===== src/rtl/load_store_unit.sv =====
// Load/store unit: one request/ready data-memory transaction per Mem_start, with lane
// steering for stores and sign/zero extension for loads. Optional LSU_TIMEOUT_EN adds an abort timer.
module load_store_unit #(
    parameter int ADDR_W  = 14,
    parameter int TIMEOUT = 255
) (
    input  logic              clock,
    input  logic              reset,
    input  logic              Mem_start,
    input  logic              MemRead,
    input  logic              MemWrite,
    input  logic [1:0]        Mem_size,
    input  logic              Load_unsigned,
    input  logic [31:0]       ALU_Result,
    input  logic [31:0]       Read_data_2,
    output logic              Busy,
    output logic              Done,
    output logic              Access_err,
    output logic [31:0]       Load_data,
    output logic              mem_req,
    output logic              mem_we,
    output logic [ADDR_W-1:0] mem_addr,
    output logic [31:0]       mem_wdata,
    output logic [3:0]        mem_be,
    input  logic              mem_ready,
    input  logic [31:0]       mem_rdata
);
    localparam logic [1:0] IDLE   = 2'd0;
    localparam logic [1:0] ACCESS = 2'd1;
    localparam logic [1:0] RESP   = 2'd2;

    logic [1:0]  state;
    logic [1:0]  lo;
    logic [1:0]  size;
    logic        uns;
    logic        err;
    logic        bad;
    logic [31:0] wdata_lanes;
    logic [3:0]  be_lanes;
    logic [7:0]  byte_lane;
    logic [15:0] half_lane;
    logic [31:0] ext_data;

    wire unused_addr_bits = &{1'b0, ALU_Result[31:ADDR_W+2], TIMEOUT[0]};

    assign Busy       = (state != IDLE);
    assign Done       = (state == RESP);
    assign mem_req    = (state == ACCESS);
    assign Access_err = Done & err;

    assign bad = (Mem_size == 2'b11)
               | ((Mem_size == 2'b01) & ALU_Result[0])
               | ((Mem_size == 2'b10) & (ALU_Result[1:0] != 2'b00))
               | (MemRead & MemWrite);

    // Store lanes are derived from live inputs and captured at accept.
    always_comb begin
        wdata_lanes = Read_data_2;
        be_lanes    = 4'b1111;
        if (MemWrite && !MemRead) begin
            case (Mem_size)
                2'b00: begin
                    wdata_lanes = {4{Read_data_2[7:0]}};
                    be_lanes    = 4'b0001 << ALU_Result[1:0];
                end
                2'b01: begin
                    wdata_lanes = {2{Read_data_2[15:0]}};
                    be_lanes    = ALU_Result[1] ? 4'b1100 : 4'b0011;
                end
                default: ;
            endcase
        end
    end

    always_comb begin
        case (lo)
            2'd0:    byte_lane = mem_rdata[7:0];
            2'd1:    byte_lane = mem_rdata[15:8];
            2'd2:    byte_lane = mem_rdata[23:16];
            default: byte_lane = mem_rdata[31:24];
        endcase
        half_lane = lo[1] ? mem_rdata[31:16] : mem_rdata[15:0];
        case (size)
            2'b00:   ext_data = {{24{~uns & byte_lane[7]}}, byte_lane};
            2'b01:   ext_data = {{16{~uns & half_lane[15]}}, half_lane};
            default: ext_data = mem_rdata;
        endcase
    end

`ifdef LSU_TIMEOUT_EN
    logic [15:0] cnt;
    wire timed_out = (cnt == 16'(TIMEOUT - 1));
`else
    wire timed_out = 1'b0;
`endif

    always_ff @(posedge clock or negedge reset) begin
        if (!reset) begin
            state     <= IDLE;
            lo        <= 2'b00;
            size      <= 2'b00;
            uns       <= 1'b0;
            err       <= 1'b0;
            mem_we    <= 1'b0;
            mem_addr  <= '0;
            mem_wdata <= '0;
            mem_be    <= 4'b0000;
            Load_data <= '0;
`ifdef LSU_TIMEOUT_EN
            cnt       <= '0;
`endif
        end else begin
            case (state)
                IDLE: if (Mem_start && (MemRead || MemWrite)) begin
                    lo        <= ALU_Result[1:0];
                    size      <= Mem_size;
                    uns       <= Load_unsigned;
                    mem_we    <= MemWrite & ~MemRead;
                    mem_addr  <= ALU_Result[ADDR_W+1:2];
                    mem_wdata <= wdata_lanes;
                    mem_be    <= be_lanes;
                    err       <= bad;
                    state     <= bad ? RESP : ACCESS;
`ifdef LSU_TIMEOUT_EN
                    cnt       <= '0;
`endif
                end
                ACCESS: begin
                    // A ready in the limit cycle still completes normally.
                    if (mem_ready) begin
                        state <= RESP;
                        if (!mem_we) Load_data <= ext_data;
                    end else if (timed_out) begin
                        state <= RESP;
                        err   <= 1'b1;
                    end
`ifdef LSU_TIMEOUT_EN
                    if (!mem_ready) cnt <= cnt + 16'd1;
`endif
                end
                default: state <= IDLE;
            endcase
        end
    end
endmodule


===== config.mk =====
export PLATFORM = ihp-sg13g2
export DESIGN_NAME = load_store_unit
export DESIGN_NICKNAME = d
export VERILOG_FILES = /design/src/rtl/load_store_unit.sv
export SDC_FILE = /design/constraint.sdc
export NUM_CORES = 1
export LEC_CHECK = 0
export ABC_AREA = 0
export BUFFER_PORTS_ARGS = -buffer_cell sg13g2_buf_1
export CAP_MARGIN = 10
export CORE_ASPECT_RATIO = 0.5
export CORE_MARGIN = 18
export CORE_UTILIZATION = 54
export CTS_CLUSTER_SIZE = 4
export DETAILED_ROUTE_END_ITERATION = 8
export PLACE_DENSITY = 0.87
export RECOVER_POWER = 100
export SYNTH_ARGS = -nofsm -noshare
export SYNTH_HDL_FRONTEND = slang
export SYNTH_SLANG_ARGS = --single-unit

===== constraint.sdc =====
create_clock -name clock -period 1.85 [get_ports clock]
set_clock_uncertainty 0.1 [all_clocks]
set_input_delay 0 -clock clock [delete_from_list [all_inputs] [get_ports clock]]
set_output_delay 0 -clock clock [all_outputs]
set_load 0.01 [all_outputs]

=== Word level (Yosys, flattened, before mapping) ===
Cells that the tools add are included.

* Bits in registers: 91
* Input bits: 105
* Output and inout port bits: 87
* Word-level logic and storage cells: 59

* Equal/unequal tests: 10
* Shift-type cells: 1
* Muxes and demuxes: 12
* Bitwise gates (word level): 13
* Reduce and logical (&&, ||, !) cells: 13

{| class="wikitable"
|+ Operators with widths
! kind !! count
|-
| $pmux W32 S2 || 2
|-
| $mux W32 || 1
|-
| $pmux W8 S3 || 1
|-
| $mux W16 || 1
|-
| $eq A2 B1 Y1 const B || 4
|-
| $eq A2 B2 Y1 const B || 4
|-
| $logic_not A2 Y1 || 4
|-
| $mux W4 || 2
|-
| $pmux W4 S2 || 1
|-
| $and A1 B1 Y1 || 7
|-
| $mux W2 || 3
|-
| $pmux W2 S2 || 1
|-
| $reduce_and A2 Y1 || 2
|-
| $reduce_bool A2 Y1 || 2
|-
| $shl A1 B2 Y4 const A || 1
|-
| $not A1 Y1 || 3
|-
| $or A1 B1 Y1 || 3
|-
| $reduce_and A3 Y1 || 1
|-
| $logic_and A1 B1 Y1 || 2
|-
| $ne A2 B1 Y1 const B || 1
|-
| $ne A2 B2 Y1 const B || 1
|-
| $logic_not A1 Y1 || 1
|-
| $logic_or A1 B1 Y1 || 1
|}

=== Logic depth before layout (Yosys ltp) ===
* Word-level depth: 8
* Gate-level depth with buffers: 7
* Depth with buffers taken out: 5

=== Least setup slack after synthesis ===
Ideal clock, no wire load.

* Kind: register to register
* From: reg state[0]
* To: reg Load_data[20]
* Library setup time: 0.121 ns
* Arrival: 0.836 ns
* Data required time: 1.629 ns
* Slack: 0.793 ns
* Cell stages (with the launch flop): 6
* Buffers on the path: 1
* Period minus slack after synthesis: 1.057 ns
* Cells stage by stage: dfrbpq_1 nor2b_1 nand4_1 a21oi_2 buf_8 nand3b_1

* Word-level cells in the longest chain between the ends: 2

{| class="wikitable"
|+ RTL lines
! item !! line !! source
|-
| start, declared || 32 || <nowiki>logic [1:0] state;</nowiki>
|-
| start signal, assigned || 123 || <nowiki>state <= bad ? RESP : ACCESS;</nowiki>
|-
| $eq A2 B1 Y1 || n/a ||
|-
| named net mem_req || 20 || <nowiki>output logic mem_req,</nowiki>
|-
| $reduce_and A3 Y1 (no line) || n/a ||
|-
| end signal, assigned || 132 || <nowiki>if (!mem_we) Load_data <= ext_data;</nowiki>
|-
| end, declared || 19 || <nowiki>output logic [31:0] Load_data,</nowiki>
|}

The timed path passes the listed nets, and every way through them passes these cells.
A chain may end at the register's enable or synchronous reset.

=== Final worst setup path ===
* From: reg size[1]
* To: reg Load_data[4]

* Word-level cells in the longest chain between the ends: 2
* Elaborated cells between the ends (all ways): 3
* Classes of those cells: eq/ne (1); mux (1); reduce/logical (1)

{| class="wikitable"
|+ RTL lines
! item !! line !! source
|-
| start, declared || 34 || <nowiki>logic [1:0] size;</nowiki>
|-
| start signal, assigned || 116 || <nowiki>size <= Mem_size;</nowiki>
|-
| $eq A2 B1 Y1 or $logic_not A2 Y1 (tied branches) || 83 || <nowiki>case (size)</nowiki>
|-
| $pmux W32 S2 (*) || 83 ||
|}

Mark *: on every way between the ends. The rest lies on a longest branch, timed or not.

==> summary.md <==
| Metric | Value |
|---|---|
| Commonest non-fill, non-tap cell in the layout | `buf_1` |
| Internal power | `5.741 mW` |
| Die area | `0.02620 mm^2` |
| Vias in the first global route | `4893` |
| Layout Nets | `882` |
| Vias | `5020` |
| Root buffer cell | `buf_8` |
| Fraction of layout cells with a size suffix above 1 | `4.359%` |
| Mean Syn Cell Area | `18.71 um^2` |
| Comb pwr share | `24.2%` |
| Synthesis Warnings | `1` |
| Pre-CTS setup slack | `0.4091 ns` |
| Hold crit path type | `in2reg` |
| Hold Path Sink | `mem_wdata[11]$_DFFE_PN0P_` |
| Top-area cell type share of the netlist area | `53.54%` |
| XOR/XNOR Fraction of Synth Area | `0%` |
| CP endpoint kind | `register` |
| Max Clk Rate | `553.0 MHz` |
| Area post-placement | `0.009613 mm^2` |
| Die height | `123.8 um` |
| Worst path bufs/invs | `5` |
| Largest family of logic cells by synthesized area | `simple AND/OR/NAND/NOR gates` |
| Fin worst setup slack | `0.04179 ns` |
| # IOs | `192` |
| Final Util | `83.72%` |
| R2R setup slack | `0.04 ns` |
| Diode count | `0` |
| Avg WL per Cell | `32.89 um` |
| Worst r2r src | `size[1]$_DFFE_PN0P_` |
| Slowest Stage Delay on Critical Path | `0.40 ns` |
| Final hold violation count | `0` |
| Chip Width | `211.6 um` |
| Period utilization | `97.74%` |
| Post-route setup TNS | `0 ns` |
| Drt drc | `0` |
| Seq/Total Area, Yosys | `53.54%` |
| Commonest non-fill, non-tap cells in the layout | `buf_1 (232), dlygate4sd3_1 (110), dfrbpq_1 (91)` |
| Min-Delay Path Depth | `4` |
| Hold WS | `0.05730 ns` |
| Power Density | `620.5 mW/mm^2` |
| Max-fanout violation count | `1` |
| Core footprint | `0.01457 mm^2` |
| Area growth syn-to-layout | `46.50%` |
| Vias per cell | `6.436` |
| Initial DRC count | `519` |
| Worst-path clk slew | `0.03 ns` |
| WP data required | `1.93 ns` |
| Final ANT Viol Nets | `0` |
| Non-Filler Cell Area, Final | `0.01220 mm^2` |
| Synth area leader | `dfrbpq_1` |
| Reported net switching power | `1.827 mW` |
| RePlAce Congestion | `0.5894` |
| Slew margin rel. | `80.82%` |
| Initial Util | `57.15%` |
| Critical path peak fanout | `8` |
| Netlist cell types | `31` |
| FP Rows | `22` |
| Synth Net Count | `550` |
| Largest net degree at the start of global routing | `17` |
| Switching share of power | `24.14%` |
| Mapped Cells | `445` |
| Unrepaired setup endpoints after global routing | `no` |
| Seq cells post-synth | `91` |
| Dominant cells by area after synthesis | `dfrbpq_1 (54%), mux2_1 (11%), nand3_1 (5.6%)` |
| Grt total ovfl | `0` |
| IO buf count | `175` |
| Clock Tree Buf Depth | `2` |
| Failing checks | `max-fanout violations` |
| Placed insts | `641` |
| Routed WL | `25650 um` |
| Status | `finished with violations` |
| Total CTS buffers | `17` |
| Total GRT Usage | `13.00%` |
| Clock Power Share | `25.3%` |
| Post-synthesis simple-gate area fraction | `20.22%` |
| Worst slew pin tran | `0.4809 ns` |
| Max Cap Violations | `0` |
| Tap cells | `0` |
| TritonCTS clock tree | `built` |
| CP Launch Type | `register` |
| Critical R2R Capture | `Load_data[4]$_DFFE_PN0P_` |
| Mux contribution to synthesized area | `10.68%` |
| Cells on worst reg2reg path | `8` |
| Arrival time worst endpoint | `1.89 ns` |
| Crit-path leading delay family | `buffers and inverters` |
| Clk sinks | `91` |
| Seq pwr share | `50.5%` |
| Worst VDD drop | `0.006597 V` |
| Static Leak | `270.2 nW` |
| Finished Layout Cells | `780` |
| Compound-Gate Fraction of Synth Area | `9.255%` |
| Tmin final | `1.808 ns` |
| Dpl hpwl | `16000 um` |
| Total power | `7.569 mW` |
| Initial antenna violation count | `0` |
| First-pass GRT wire length | `38260 um` |
| Drt first pass iters | `5` |
| Crit-path cells | `buf_1 -> buf_2 -> buf_2 -> buf_1 -> a221oi_1 -> a21oi_1 -> o21ai_1 -> dlygate4sd3_1` |
| Setup violators final | `0` |
| Slew Viols, Final | `0` |
| CP Class | `reg2reg` |
| Worst-Skew Late Latency | `0.29 ns` |
| Area of the mapped netlist | `0.008326 mm^2` |
| Hold Startpoint | `MemRead` |
| H-tree levels | `4` |
| Slowest-stage cell, CP | `dlygate4sd3_1` |
==> routing by layer <==
metal	part of all wire (%)	track usage (%)	wire (um)	vias to the layer above
Metal1	-	-	-	2316
Metal2	53	36.04	13630	2390
Metal3	38	17.17	9853	310
Metal4	8.2	1.242	2111	4
Metal5	0.21	0	55	-
==> worst max-delay path by stage <==
| stage | from | to | slack [ns] | depth (start not counted) |
|---|---|---|---|---|
| 4_1_cts | state[1]$_DFFE_PN0P_ | Load_data[5]$_DFFE_PN0P_ | 0.07 | 6 |
| 5_1_grt | lo[0]$_DFFE_PN0P_ | Load_data[3]$_DFFE_PN0P_ | 0.01 | 6 |
| 2_1_floorplan | state[0]$_DFFE_PN0P_ | Load_data[20]$_DFFE_PN0P_ | 0.79 | 5 |
| 6_report | size[1]$_DFFE_PN0P_ | Load_data[4]$_DFFE_PN0P_ | 0.04 | 8 |
| 3_5_place_dp | state[0]$_DFFE_PN0P_ | Load_data[30]$_DFFE_PN0P_ | 0.41 | 5 |
| 3_3_place_gp | state[1]$_DFFE_PN0P_ | Load_data[30]$_DFFE_PN0P_ | 0.46 | 5 |
==> power by group through the flow <==
| stage | registers [mW] | logic [mW] | clock network, mW |
|---|---|---|---|
| after global routing | 3.86 | 1.99 | 2.00 |
| after detailed placement | 3.81 | 1.44 | 0 |
| final | 3.82 | 1.83 | 1.92 |
| after global placement | 3.78 | 1.40 | 0 |
| after floorplan | 3.89 | 0.710 | 0 |
| after CTS | 3.79 | 1.75 | 1.92 |
==> cells by family after synthesis <==
family	after synthesis
flip-flops	91
buffers and inverters	56
AO/OA/AOI/OAI	72
AND/OR/NAND/NOR	177
multiplexers	49
==> state kept, by name (all words and copies together) (netlist names) <==
register / flops
state: 2
mem_be: 4
size: 2
mem_we: 1
err: 1
uns: 1
Load_data: 32
mem_addr: 14
lo: 2
mem_wdata: 32
==> cells in the mapped netlist (all sizes together) <==
| library cell | count |
|---|---|
| nor4 | 12 |
| mux2 | 49 |
| a22oi | 16 |
| a21oi | 17 |
| nand2 | 51 |
| and2 | 3 |
| nor3 | 3 |
| nand4 | 1 |
| nor2b | 14 |
| nand3b | 17 |
| a221oi | 10 |
| inv | 20 |
| dfrbpq | 91 |
| and3 | 2 |
| o21ai | 21 |
| nand3 | 51 |
| buf | 36 |
| or2 | 2 |
| or3 | 1 |
| a21o | 8 |
| nor2 | 8 |
| nand2b | 12 |
==> timing repair <==
item,in CTS,in global routing
gates resized for setup,0,6
setup buffers,0,7
hold endpoints to repair,94,0
endpoints found under the setup margin,0,12
hold buffers,110,0
==> area by class of cell <==
type                            count  area, um^2
Multi-Input combinational cell    298        3309
Clock inverter                      5       27.22
Inverter                           20       110.7
Clock buffer                       17       749.3
Fill cell                         499        2371
Sequential cell                    91        4458
Timing Repair Buffer              349        3544
==> worst min-delay path: cells and delay by family <==
family | cells | cell delay (ns)
buf+inv | 1 | 0.11
simple gates | 3 | 0.29
Power figures use the tool's default switching activity.
